<file path="src/rtl/dram_arb_pkg.sv">
// Shared types and constants for the two-requester DRAM arbiter.
// Read tags carry {valid, requester id} alongside the RAM read pipeline.
package dram_arb_pkg;

    localparam int ADDR_W_DEF = 8;
    localparam int DATA_W_DEF = 16;
    localparam int RD_LAT_MIN = 1;
    localparam int RD_LAT_MAX = 2;

    typedef enum logic {
        REQ1 = 1'b0,
        REQ2 = 1'b1
    } req_id_t;

    typedef struct packed {
        logic    valid;
        req_id_t id;
    } rd_tag_t;

    // Out-of-range latencies are pulled into the supported window.
    function automatic int clamp_lat(input int lat);
        if (lat < RD_LAT_MIN) return RD_LAT_MIN;
        if (lat > RD_LAT_MAX) return RD_LAT_MAX;
        return lat;
    endfunction

endpackage

</file>
<file path="src/rtl/dram_arb_if.sv">
// Requester-side access bus: request/write fields in, accept pulse and read return out.
interface dram_arb_if
    import dram_arb_pkg::*;
#(
    parameter int ADDR_W = ADDR_W_DEF,
    parameter int DATA_W = DATA_W_DEF
);
    logic              req;
    logic              we;
    logic [ADDR_W-1:0] addr;
    logic [DATA_W-1:0] wdata;
    logic              gnt;
    logic              rvalid;
    logic [DATA_W-1:0] rdata;

    modport master (output req, we, addr, wdata, input gnt, rvalid, rdata);
    modport slave  (input req, we, addr, wdata, output gnt, rvalid, rdata);
endinterface

</file>
<file path="src/rtl/dram_arb_rr.sv">
// Two-way picker: round-robin on last grant, or fixed priority to requester 1
// when DRAM_ARB_FIXED_PRIO_EN is defined.
module dram_arb_rr
    import dram_arb_pkg::*;
(
    input  logic [1:0] req,
`ifndef DRAM_ARB_FIXED_PRIO_EN
    input  req_id_t    last_gnt,
`endif
    output logic [1:0] gnt
);

`ifdef DRAM_ARB_FIXED_PRIO_EN
    assign gnt = {req[1] & ~req[0], req[0]};
`else
    // On a tie the side that was not served last wins.
    assign gnt[0] = req[0] & (~req[1] | (last_gnt == REQ2));
    assign gnt[1] = req[1] & (~req[0] | (last_gnt == REQ1));
`endif

endmodule

</file>
<file path="src/rtl/dram_arbiter.sv">
// Shared single-port DRAM arbiter/sequencer for two requesters.
// Optional DRAM_ARB_FIXED_PRIO_EN selects fixed priority instead of round-robin.
module dram_arbiter
    import dram_arb_pkg::*;
#(
    parameter int ADDR_W = ADDR_W_DEF,
    parameter int DATA_W = DATA_W_DEF,
    parameter int RD_LAT = 1
) (
    input  logic              clk,
    input  logic              rst,
    dram_arb_if.slave         p1,
    dram_arb_if.slave         p2,
    output logic [ADDR_W-1:0] ram_addr,
    output logic              ram_wren,
    output logic [DATA_W-1:0] ram_data,
    input  logic [DATA_W-1:0] ram_q,
    output logic              busy
);

    localparam int LAT = clamp_lat(RD_LAT);

    logic [1:0]        req;
    logic [1:0]        pick;
    logic [1:0]        gnt;
    logic              issue_we;
    logic [ADDR_W-1:0] issue_addr;
    logic [DATA_W-1:0] issue_data;
    rd_tag_t [LAT:0]   tags;
    logic              in_flight;
    logic              ret1, ret2;
    logic              rvalid1, rvalid2;
    logic [DATA_W-1:0] rdata1, rdata2;

    assign req = {p2.req, p1.req};

`ifdef DRAM_ARB_FIXED_PRIO_EN
    dram_arb_rr u_pick (.req(req), .gnt(pick));
`else
    req_id_t last_gnt;

    dram_arb_rr u_pick (.req(req), .last_gnt(last_gnt), .gnt(pick));

    always_ff @(posedge clk) begin
        if (rst)         last_gnt <= REQ2;
        else if (gnt[0]) last_gnt <= REQ1;
        else if (gnt[1]) last_gnt <= REQ2;
    end
`endif

    assign gnt    = rst ? 2'b00 : pick;
    assign p1.gnt = gnt[0];
    assign p2.gnt = gnt[1];

    assign issue_we   = gnt[1] ? p2.we    : p1.we;
    assign issue_addr = gnt[1] ? p2.addr  : p1.addr;
    assign issue_data = gnt[1] ? p2.wdata : p1.wdata;

    // Address/data hold through idle cycles; only the write strobe drops.
    always_ff @(posedge clk) begin
        if (rst) begin
            ram_addr <= '0;
            ram_wren <= 1'b0;
            ram_data <= '0;
        end else if (|gnt) begin
            ram_addr <= issue_addr;
            ram_wren <= issue_we;
            ram_data <= issue_data;
        end else begin
            ram_wren <= 1'b0;
        end
    end

    // tags[k] is live k+1 cycles after the grant; tags[LAT] lines up with ram_q.
    always_ff @(posedge clk) begin
        if (rst) begin
            tags <= '0;
        end else begin
            tags[0].valid <= (|gnt) & ~issue_we;
            tags[0].id    <= gnt[1] ? REQ2 : REQ1;
            for (int i = 1; i <= LAT; i++) tags[i] <= tags[i-1];
        end
    end

    assign ret1 = tags[LAT].valid & (tags[LAT].id == REQ1);
    assign ret2 = tags[LAT].valid & (tags[LAT].id == REQ2);

    always_ff @(posedge clk) begin
        if (rst) begin
            rvalid1 <= 1'b0;
            rvalid2 <= 1'b0;
            rdata1  <= '0;
            rdata2  <= '0;
        end else begin
            rvalid1 <= ret1;
            rvalid2 <= ret2;
            if (ret1) rdata1 <= ram_q;
            if (ret2) rdata2 <= ram_q;
        end
    end

    assign p1.rvalid = rvalid1;
    assign p1.rdata  = rdata1;
    assign p2.rvalid = rvalid2;
    assign p2.rdata  = rdata2;

    always_comb begin
        in_flight = 1'b0;
        for (int i = 0; i <= LAT; i++) in_flight = in_flight | tags[i].valid;
    end

    assign busy = ~rst & ((|req) | in_flight);

endmodule
</file>
<file path="src/flat_wrapper.sv">
// flat-port wrapper written by rule: the top's interface ports become plain ports
module dram_arbiter_flat import dram_arb_pkg::*;
#(
    parameter int ADDR_W = ADDR_W_DEF,
    parameter int DATA_W = DATA_W_DEF,
    parameter int RD_LAT = 1
)
  (clk, rst, ram_addr, ram_wren, ram_data, ram_q, busy, p1_req, p1_we, p1_addr, p1_wdata, p1_gnt, p1_rvalid, p1_rdata, p2_req, p2_we, p2_addr, p2_wdata, p2_gnt, p2_rvalid, p2_rdata);
  dram_arb_if #(.ADDR_W(ADDR_W), .DATA_W(DATA_W)) p1_i ();
  dram_arb_if #(.ADDR_W(ADDR_W), .DATA_W(DATA_W)) p2_i ();
  input  logic clk;
  input  logic rst;
  output logic [ADDR_W-1:0] ram_addr;
  output logic ram_wren;
  output logic [DATA_W-1:0] ram_data;
  input  logic [DATA_W-1:0] ram_q;
  output logic busy;
  input wire logic [$bits(p1_i.req)-1:0] p1_req;
  input wire logic [$bits(p1_i.we)-1:0] p1_we;
  input wire logic [$bits(p1_i.addr)-1:0] p1_addr;
  input wire logic [$bits(p1_i.wdata)-1:0] p1_wdata;
  output wire logic [$bits(p1_i.gnt)-1:0] p1_gnt;
  output wire logic [$bits(p1_i.rvalid)-1:0] p1_rvalid;
  output wire logic [$bits(p1_i.rdata)-1:0] p1_rdata;
  input wire logic [$bits(p2_i.req)-1:0] p2_req;
  input wire logic [$bits(p2_i.we)-1:0] p2_we;
  input wire logic [$bits(p2_i.addr)-1:0] p2_addr;
  input wire logic [$bits(p2_i.wdata)-1:0] p2_wdata;
  output wire logic [$bits(p2_i.gnt)-1:0] p2_gnt;
  output wire logic [$bits(p2_i.rvalid)-1:0] p2_rvalid;
  output wire logic [$bits(p2_i.rdata)-1:0] p2_rdata;
  assign p1_i.req = p1_req;
  assign p1_i.we = p1_we;
  assign p1_i.addr = p1_addr;
  assign p1_i.wdata = p1_wdata;
  assign p1_gnt = p1_i.gnt;
  assign p1_rvalid = p1_i.rvalid;
  assign p1_rdata = p1_i.rdata;
  assign p2_i.req = p2_req;
  assign p2_i.we = p2_we;
  assign p2_i.addr = p2_addr;
  assign p2_i.wdata = p2_wdata;
  assign p2_gnt = p2_i.gnt;
  assign p2_rvalid = p2_i.rvalid;
  assign p2_rdata = p2_i.rdata;
  dram_arbiter #(.ADDR_W(ADDR_W), .DATA_W(DATA_W), .RD_LAT(RD_LAT)) u_core (.clk(clk), .rst(rst), .p1(p1_i), .p2(p2_i), .ram_addr(ram_addr), .ram_wren(ram_wren), .ram_data(ram_data), .ram_q(ram_q), .busy(busy));
endmodule
</file>
<file path="config.mk">
export PLATFORM = asap7
export DESIGN_NAME = dram_arbiter_flat
export DESIGN_NICKNAME = d
export VERILOG_FILES = /design/src/rtl/dram_arb_pkg.sv /design/src/rtl/dram_arb_if.sv /design/src/rtl/dram_arb_rr.sv /design/src/rtl/dram_arbiter.sv /design/src/flat_wrapper.sv
export SDC_FILE = /design/constraint.sdc
export NUM_CORES = 1
export LEC_CHECK = 0
export BUFFER_PORTS_ARGS = -buffer_cell BUFx2_ASAP7_75t_R
export CORE_MARGIN = 1
export CORE_UTILIZATION = 49
export CORNER = BC
export DETAILED_ROUTE_END_ITERATION = 8
export MAX_ROUTING_LAYER = M5
export PLACE_DENSITY = 0.83
export SYNTH_ARGS = -nofsm -noshare
export SYNTH_HDL_FRONTEND = slang
export SYNTH_SLANG_ARGS = --single-unit
</file>
<file path="constraint.sdc">
# times in ps, capacitances in fF
create_clock -name clk -period 180 [get_ports clk]
set_input_delay 9 -clock clk [delete_from_list [all_inputs] [get_ports clk]]
set_output_delay 9 -clock clk [all_outputs]
set_load 2 [all_outputs]
</file>
==> metrics, run 1 <==
die height=11.0 um; vias per inst=6.09; count of unique library cells instantiated by Yosys=20; Post-Synthesis Cells=307; Crit Path Max Fanout=13; fin worst setup slack=7.87 ps; vias post-DR=~3800; drt drc=0; VDD IR-drop max=roughly 0.0057 V; final setup TNS=0 ps; cell accounting for the most synthesized area=DFFHQNx1; core box area=79.9 um^2; I/O Pins=132; first-pass GRT wire length=1660 um; DPL Wire Length=646 um; Synth Cell Area=39.6 um^2; DRC violation total after the first TritonRoute iteration=74; Die X=11.0 um; die area=121 um^2; clk_skew=3.53 ps; Total GRT Usage=0.137; drt pass-1 iters=4; Port Buffers=131; worst setup path class=reg -> out; largest net degree at the start of global routing=52; gpl congestion=0.589; sequential area share after synthesis=0.471; Critical Path End Type=output pin; grt ovf=0; Pins Over Slew Limit=0; share of cells above drive strength 1=0.601; syn nets=377; Max-Cap Viols=0; Root Buffer Master=BUFx2; Post-Layout Inst Area=60.3 um^2; Longest Clk Path Bufs=2; Post-DP Area=49.9 um^2; H-tree depth=3; cts bufs inserted=9; CTS tree=built; Synth area leaders=DFFHQNx1 (47%), OA211x2 (16%), AOI21x1 (7.1%); signal arrival time at the worst endpoint=163 ps; Final min period=172 ps; leakage power=36.4 nW; Clk pin slew, worst setup/hold paths=about 26 ps; post-route ant nets=0; Worst-Skew Late Latency=45 ps; final core utilization=0.756; CTS Sinks=64; YS warnings=1; #FFs+latches synth=64; syn_area_per_cell=0.129 um^2; via count of the first global-routing pass=3623; drt total wl=around 1100 um; Antenna diodes=0; # rows=33; Slew @ Worst Pin=92.9 ps; fin nets=619; final setup fails=0; Tcrit/Tclk final=0.956; RSZ-0062 raised after global routing=false; outcome=finished, final reports clean; pre-CTS WS=24.7 ps; Initial Utilization=0.496; area grow syn2layout=52.2%; WP data required=171 ps; Hold/Removal Path Class=in -> reg; wire per inst=around 1.7 um; PwrDens=between 20000 and 25000 nW/um^2; final hold slack=2.48 ps; Hold Vio Cnt, Final=0; Peak Freq=5810 MHz; Max transition margin=0.710; CP startpoint kind=flop; share of the synthesized area in the top cell type=0.471
-- sequential cells by signal (all words and copies together) (netlist names) --
| register | count |
|---|---|
| u_core.p2.rvalid | 1 |
| u_core.ram_wren | 1 |
| u_core.ram_data | 16 |
| u_core.p2.rdata | 16 |
| u_core.tags | 4 |
| u_core.ram_addr | 8 |
| u_core.p1.rvalid | 1 |
| u_core.last_gnt | 1 |
| u_core.p1.rdata | 16 |
-- stage by stage --
| step | power, W | std cells |
|---|---|---|
| 6_report | 0.00131 | 620 |
| 5_1_grt | 0.00133 | 620 |
| 4_1_cts | 0.00129 | 606 |
| 3_5_place_dp | 0.000810 | 488 |
| 3_3_place_gp | 0.000808 | 488 |
| 2_1_floorplan | 0.000737 | 307 |
-- logic make-up after synthesis --
group	count (synthesis)	synth area share
buffers and inverters	89	0.124
AND/OR/NAND/NOR	54	0.119
AO/OA/AOI/OAI	100	0.287
flip-flops	64	0.471
-- routing by layer --
metal | vias up | routed length, um | track usage
M1 | 1504 | - | -
M3 | 309 | 488 | 0.205
M5 | 0 | 54 | 0.0381
M7 | - | 0 | -
M2 | 1898 | 369 | 0.211
M4 | 67 | 152 | 0.0618
M6 | 0 | 0 | -
-- path summary, 6_finish.rpt --
check	start	end	slack, ps	cells past startpoint
hold reg to reg	u_core.tags[0]	u_core.tags[2]	32	1
setup / recovery	u_core.last_gnt	p2_gnt	8	4
setup reg to reg	u_core.last_gnt	u_core.tags[1]	9	6
hold / removal	p2_req	u_core.last_gnt	2	5
-- worst max-delay path: stages (launching register included) --
cell      delay (ps)
DFFHQNx1          44
INVx2              9
AO211x2           30
INVx5             11
BUFx3             18
-- cells in the mapped netlist, drive strengths merged --
cell type / count
OR3: 24
AND3: 3
OA211: 56
OA21: 1
OAI21: 1
DFFHQN: 64
INV: 65
OR2: 1
BUF: 24
AOI21: 24
AND2: 1
AO21: 16
NOR2: 6
AO211: 1
NAND2: 19
AOI211: 1
-- layout make-up --
class,instances,area [um^2]
Fill cell,366,19.5
Timing Repair Buffer,254,18.8
Sequential cell,64,18.7
Multi-Input combinational cell,154,16.1
Inverter,65,2.92
Tap cell,66,1.92
Clock buffer,14,1.75
Clock inverter,2,0.175
Timing Repair inverter,1,0.0583
-- cells in the final DEF (no fill, tap or decap) --
cell	netlist	final
OAI21x1	1	1
OR2x2	1	1
AO211x2	1	1
DFFHQNx1	64	64
OA211x2	56	56
INVx5	0	2
BUFx3	2	8
OA21x2	1	1
BUFx4f	0	1
AND3x1	3	3
BUFx6f	3	2
INVx1	63	63
INVx3	0	1
BUFx2	19	254
AO21x1	16	16
OR3x1	24	24
NAND2x1	19	19
NOR2x1	6	6
BUFx24	0	1
INVx2	1	2
AOI211x1	1	1
BUFx12	0	2
AOI21x1	24	24
AND2x2	1	1
-- report_power, final --
| group | internal, W | leakage (nW) | switching [W] |
|---|---|---|---|
| clock network | 0.000243 | 1.57 | 0.000206 |
| registers | 0.000567 | 10.4 | 0.0000185 |
| logic | 0.000157 | 24.4 | 0.000114 |
| total | 0.000967 | 36.4 | 0.000339 |
-- repair_timing --
item,4_1_cts,5_1_grt
resized for setup,0,2
setup endpoints to repair,0,1
hold buffers,102,12
hold endpoints to repair,62,13
setup buffers,0,1
Note: power is estimated with default switching activity, not from simulation.
==> run 2, diff against run 1 <==
--- a/config.mk
+++ b/config.mk
@@ -5,13 +5,14 @@
 export SDC_FILE = /design/constraint.sdc
 export NUM_CORES = 1
 export LEC_CHECK = 0
+export ABC_AREA = 1
 export BUFFER_PORTS_ARGS = -buffer_cell BUFx2_ASAP7_75t_R
 export CORE_MARGIN = 1
-export CORE_UTILIZATION = 49
+export CORE_UTILIZATION = 51
 export CORNER = BC
 export DETAILED_ROUTE_END_ITERATION = 8
 export MAX_ROUTING_LAYER = M5
-export PLACE_DENSITY = 0.83
+export PLACE_DENSITY_LB_ADDON = 0.25
 export SYNTH_ARGS = -nofsm -noshare
 export SYNTH_HDL_FRONTEND = slang
 export SYNTH_SLANG_ARGS = --single-unit
==> run 2 against run 1 <==
  * Flip-flop and latch count unchanged
  * Register-to-register slack better by 2 ps
  * Count of clock-buffer cells in the layout unchanged
  * Power up 2.3%
  * Largest power group unchanged
==> metrics, run 2 <==
outcome=finished, final reports clean; syn_area_per_cell=0.113 um^2 (-12%); commonest non-fill, non-tap cell in the layout=BUFx2; Final min period=170 ps (-2.19 ps); sequential area share after synthesis=0.390 (-0.0812); DPL Wire Length=715 um (+11%); die area=137 um^2 (+13%); count leader, synth=INVx1; CTS Sinks=64 (unchanged); #FFs+latches synth=64 (unchanged); Peak Freq=5880 MHz (+1.3%); cts bufs inserted=9 (unchanged); Port Buffers=131 (unchanged); worst setup path class=reg -> out; wire per inst=1.47 um (-14%); VDD IR-drop max=0.00739 V (+29%); async set-or-reset flop fraction in the synthesized netlist=0 (unchanged); slowest cell delay on critical path=46 ps (+2 ps); Pins Over Slew Limit=0 (unchanged); via count of the first global-routing pass=4332 (+20%); Longest Clk Path Bufs=2 (unchanged); Clk pwr share=0.359 (+0.015); sw frac=0.274 (+0.0147); drt pass-1 iters=2 (-2); final hold slack=1.50 ps (-0.984 ps); Synth area leaders=DFFHQNx1 (39%), NAND2x1 (15%), AOI21x1 (12%); signal arrival time at the worst endpoint=161 ps (-2 ps); first-pass GRT wire length=1850 um (+11%); final setup fails=0 (unchanged); post-route ant nets=0 (unchanged); list of most frequent post-synthesis cells=INVx1 (127), NAND2x1 (82), DFFHQNx1 (64); Slew @ Worst Pin=88.2 ps (-4.73 ps); CP startpoint kind=flop; area grow syn2layout=46.2%; Hold Vio Cnt, Final=0 (unchanged); die height=11.7 um (+6.3%); cell internal pwr=0.000970 W (+0.25%); Hold/Removal Path Class=in -> reg; # rows=35 (+6.1%); Crit-path slowest cell=DFFHQNx1; syn nets=493 (+31%); Root Buffer Master=BUFx2; Initial Utilization=0.525 (+0.0282); H-tree depth=3 (unchanged); Post-synth top flop=DFFHQNx1; YS warnings=1 (unchanged); gpl congestion=0.585 (-0.73%); Synth Cell Area=47.9 um^2 (+21%); cell accounting for the most synthesized area=DFFHQNx1; count of unique library cells instantiated by Yosys=20 (unchanged); Power, Total=0.00134 W (+2.3%); Tcrit/Tclk final=0.944 (-0.0122); vias post-DR=4205 (+11%); Clk pin slew, worst setup/hold paths=24 ps (-2 ps); critical path buffer and inverter count=2 (-1); fin nets=750 (+21%); vias per inst=5.57 (-8.6%); Post-Synthesis Cells=423 (+38%); Die X=11.7 um (+6.3%); core box area=91.3 um^2 (+14%); I/O Pins=132 (unchanged); Max transition margin=0.724 (+0.0148); Comb power frac=0.216 (+0.008); drt total wl=1110 um (+4.3%); most frequent cells in the layout=BUFx2 (266), INVx1 (127), NAND2x1 (82); RSZ-0062 raised after global routing=false; Total GRT Usage=0.134 (-0.00272); largest net degree at the start of global routing=36 (-31%); PwrDens=19100 nW/um^2 (-12%); share of the synthesized area in the top cell type=0.390 (-0.0812); Crit Path Max Fanout=7 (-6); grt ovf=0 (unchanged); DRC violation total after the first TritonRoute iteration=83 (+12%); CTS tree=built; sequential fraction of design power=0.425 (-0.023); clk_skew=3.14 ps (-0.384 ps); NetSw=0.000366 W (+8.1%); Worst-Skew Late Latency=44 ps (about the same); PostCTS Resize Cnt=0 (unchanged); share of cells above drive strength 1=0.483 (-0.118); WP data required=171 ps (about the same); Critical Path, Cell by Cell=NAND2x1, NAND2x2, INVx1, BUFx2; CP delay by family, top=flip-flops; drt drc=0 (unchanged); Max-Cap Viols=0 (unchanged); final setup TNS=0 ps (unchanged); leakage power=42.6 nW (+17%); Critical Path End Type=output pin; Antenna diodes=0 (unchanged)
==> run 2: logic make-up (layout without fill, tap and decap cells) <==
kind of cell           Yosys count  after routing  synth area share
buffers and inverters          153            415             0.162
AO/OA/AOI/OAI                  107            107             0.259
AND/OR/NAND/NOR                 99             99             0.190
flip-flops                      64             64             0.390
==> run 2: tightest hold or removal path: cells and delay by family <==
kind                   cells  cell delay [ps]
buffers and inverters      3               30
AOI/OAI and AO/OA          2               13
and+or+nand+nor            1                7
==> run 2: power by group through the flow <==
stage / clock network (W) / logic, W / registers, W
5_1_grt: 0.000496 / 0.000302 / 0.000569
2_1_floorplan: 0 / 0.000157 / 0.000589
3_3_place_gp: 0 / 0.000223 / 0.000589
4_1_cts: 0.000479 / 0.000284 / 0.000568
6_report: 0.000480 / 0.000288 / 0.000568
3_5_place_dp: 0 / 0.000224 / 0.000590
==> run 2: final timing paths <==
| check | start | end | slack, ps | cells after the start |
|---|---|---|---|---|
| setup / recovery | u_core.last_gnt | p1_gnt | 10 | 4 |
| hold / removal | p2_addr[7] | u_core.ram_addr[7] | 1 | 6 |
| setup reg to reg | u_core.last_gnt | u_core.ram_data[13] | 10 | 8 |
| hold reg to reg | u_core.tags[0] | u_core.tags[2] | 34 | 1 |
==> run 2: layout make-up <==
class,instances,area (um^2)
clock buffers,14,1.91
flip-flops and latches,64,18.7
repair buffers,270,20.1
inverters,129,5.69
well taps,70,2.04
multi-input cells,206,21.5
fillers,459,21.3
clock inverters,2,0.146
==> run 2: what timing repair did <==
| action | CTS | global route |
|---|---|---|
| endpoints found under the hold margin | 59 | 0 |
| endpoints found under the setup margin | 0 | 1 |
| setup buffers | 0 | 1 |
| hold buffers | 126 | 0 |
==> run 2: per-stage QoR <==
stage | util | setup slack, ps | cell area, um^2 | std cells
after floorplan | - | 35.2 | 47.9 | 423
after global placement | 0.643 | 31.6 | 58.7 | 612
after detailed placement | 0.643 | 28.5 | 58.7 | 612
after CTS | 0.766 | 3.36 | 70.0 | 754
after global routing | 0.767 | 2.34 | 70.1 | 755
final | 0.767 | 10.1 | 70.1 | 755
==> run 2: layer usage <==
layer / vias up / global-route usage / wire [um]
M4: 74 / 0.0367 / 113
M5: 0 / 0.0456 / 77
M6: 0 / - / 0
M2: 2102 / 0.201 / 376
M1: 1774 / - / -
M3: 255 / 0.218 / 544
M7: - / - / 0
==> run 3, diff against run 2 <==
--- a/config.mk
+++ b/config.mk
@@ -7,12 +7,11 @@
 export LEC_CHECK = 0
 export ABC_AREA = 1
 export BUFFER_PORTS_ARGS = -buffer_cell BUFx2_ASAP7_75t_R
-export CORE_MARGIN = 1
 export CORE_UTILIZATION = 51
 export CORNER = BC
 export DETAILED_ROUTE_END_ITERATION = 8
 export MAX_ROUTING_LAYER = M5
-export PLACE_DENSITY_LB_ADDON = 0.25
+export PLACE_DENSITY_LB_ADDON = 0.05
 export SYNTH_ARGS = -nofsm -noshare
 export SYNTH_HDL_FRONTEND = slang
 export SYNTH_SLANG_ARGS = --single-unit
==> run 3 against run 2 <==
  * Utilization rose by 1.5 points
  * Wire length fell by 1.8%
  * Cell area rose by 1.9%
  * First-iteration DRC count rose by 7.2%
  * Clock power rose by 13%
  * Hold slack improved by 0.39 ps
  * Flip-flop and latch count did not move
  * Non-clock buffer count rose by 13
  * Cell count rose by 1.7%
  * Worst setup slack got worse by 1.9 ps
  * Critical endpoint unchanged
  * Highest routed layer unchanged
==> metrics, run 3 (synthesized netlist as in run 2, its figures left out) <==
outcome=finished, final reports clean; wire per inst=1.42 um (-3.5%); final std cells w/o fill=768 (+1.7%); Placed Cells=615 (+0.49%); Power, Total=0.00140 W (+5.0%); commonest non-fill, non-tap cell in the layout=BUFx2; Port Buffers=131 (unchanged); CTS tree=built; Antenna diodes=0 (unchanged); final setup TNS=0 ps (unchanged); R2R Setup Slk=9 ps (-2 ps); Root Buffer Master=BUFx2; Critical Path, Cell by Cell=NAND2x1, NAND2x2, INVx1, BUFx2; Endpoint, Worst Hold=u_core.ram_addr[2]; Hold Crit Start=p2_addr[2]; DPL Wire Length=723 um (+1.1%); GRT M3 Usage=0.212 (-0.00652); I/O Pins=132 (unchanged); clk_skew=2.73 ps (-0.417 ps); most frequent cells in the layout=BUFx2 (276), INVx1 (127), NAND2x1 (82); Hold/Removal Path Class=in -> reg; Final min period=172 ps (+1.95 ps); die area=137 um^2 (unchanged); Crit Path Max Fanout=9 (+2); Max-Cap Viols=0 (unchanged); drt pass-1 iters=4 (+2); largest net degree at the start of global routing=34 (-5.6%); DRC violation total after the first TritonRoute iteration=89 (+7.2%); worst setup path class=reg -> out; Slew @ Worst Pin=86.1 ps (-2.10 ps); PwrDens=19600 nW/um^2 (+3.0%); Pins Over Slew Limit=0 (unchanged); vias per inst=5.54 (-0.52%); area grow syn2layout=49.0%; Crit. Startpoint=u_core.last_gnt; CP startpoint kind=flop; Clk pin slew, worst setup/hold paths=25 ps (about the same); reg2reg path depth=8 (unchanged); Initial Utilization=0.525 (unchanged); core box area=91.3 um^2 (unchanged); origin of the critical flop-to-flop path=u_core.last_gnt; Critical Path End Type=output pin; RSZ-0062 raised after global routing=false; VDD IR-drop max=0.00765 V (+3.4%); die height=11.7 um (unchanged); Die X=11.7 um (unchanged); PostCTS Resize Cnt=0 (unchanged); final setup fails=0 (unchanged); Hold Vio Cnt, Final=0 (unchanged); Crit-path slowest cell=DFFHQNx1; cts bufs inserted=9 (unchanged); Peak Freq=5820 MHz (-1.1%); slowest cell delay on critical path=44 ps (-2 ps); H-tree depth=3 (unchanged); Total GRT Usage=0.131 (-0.00319); Longest Clk Path Bufs=2 (unchanged); share of cells above drive strength 1=0.493 (+0.00962); Max transition margin=0.731 (+0.00657); vias post-DR=4255 (+1.2%); hold depth=6 (unchanged); CTS Sinks=64 (unchanged); drt total wl=1090 um (-1.8%); most used routing layer=M3; Tcrit/Tclk final=0.955 (+0.0108); grt ovf=0 (unchanged); post-route ant nets=0 (unchanged); Worst-Skew Late Latency=44 ps (about the same); # rows=35 (unchanged); WP data required=171 ps (about the same); via count of the first global-routing pass=4423 (+2.1%); signal arrival time at the worst endpoint=163 ps (+2 ps); leakage power=43.9 nW (+2.9%); first-pass GRT wire length=1830 um (-0.98%); drt drc=0 (unchanged); grt M2 use=0.196 (-0.00472); routing usage on M4=0.0353 (-0.00147); Worst R2R End=u_core.ram_data[10]; fin nets=763 (+1.7%); gpl congestion=0.570 (-2.5%)
run 3: cell types whose count changed in the layout (fill, tap and decap cells not counted):
| cell | change |
|---|---|
| BUFx2 | +10 |
| BUFx24 | +1 |
| INVx3 | -1 |
| BUFx4f | -1 |
| BUFx3 | +4 |
run 3: report_power, final:
part,internal [W],switching (W)
clock,0.000335,0.000206
combinational,0.000145,0.000149
sequential,0.000558,0.00000930
run 3: worst max path at each step:
stage	to	depth (start not counted)	slack, ps
6_report	p1_gnt	4	8
5_1_grt	p1_gnt	4	0.4
4_1_cts	p2_gnt	4	2
3_5_place_dp	u_core.ram_data[7]	6	26
3_3_place_gp	u_core.ram_data[7]	6	28
2_1_floorplan	u_core.ram_addr[1]	6	35
run 3: per-stage QoR:
stage          hold WS (ps)  worst slack, ps   util  instance area [um^2]
2_1_floorplan          17.5             35.2      -                  47.9
3_3_place_gp           32.5             28.1  0.646                  59.0
4_1_cts               -2.93             2.39  0.774                  70.7
3_5_place_dp           32.8             25.9  0.646                  59.0
6_report               1.89             8.11  0.781                  71.4
5_1_grt                1.40            0.448  0.781                  71.4
run 3: area by class of cell:
| cell class | instances | area, um^2 |
|---|---|---|
| Timing Repair Buffer | 283 | 21.1 |
| Tap cell | 70 | 2.04 |
| Fill cell | 463 | 20.0 |
| Sequential cell | 64 | 18.7 |
| Clock inverter | 1 | 0.0729 |
| Multi-Input combinational cell | 206 | 21.5 |
| Clock buffer | 15 | 2.30 |
| Inverter | 129 | 5.69 |
run 3: timing repair:
action,4_1_cts,5_1_grt
setup buffers,1,1
cloned,0,0
hold buffers,127,8
hold endpoints to repair,59,8
endpoints found under the setup margin,1,1
pin swaps,1,0
run 3: worst max-delay path, delay by kind of cell, from the launching register on:
family | cells | cell delay, ps
flops | 1 | 44
buf+inv | 2 | 34
simple gates | 2 | 39
run 3: layer usage:
metal / routed length (um) / vias up
M1: - / 1800
M2: 383 / 2151
M3: 542 / 223
M4: 93 / 81
M5: 72 / 0
M6: 0 / 0
M7: 0 / -
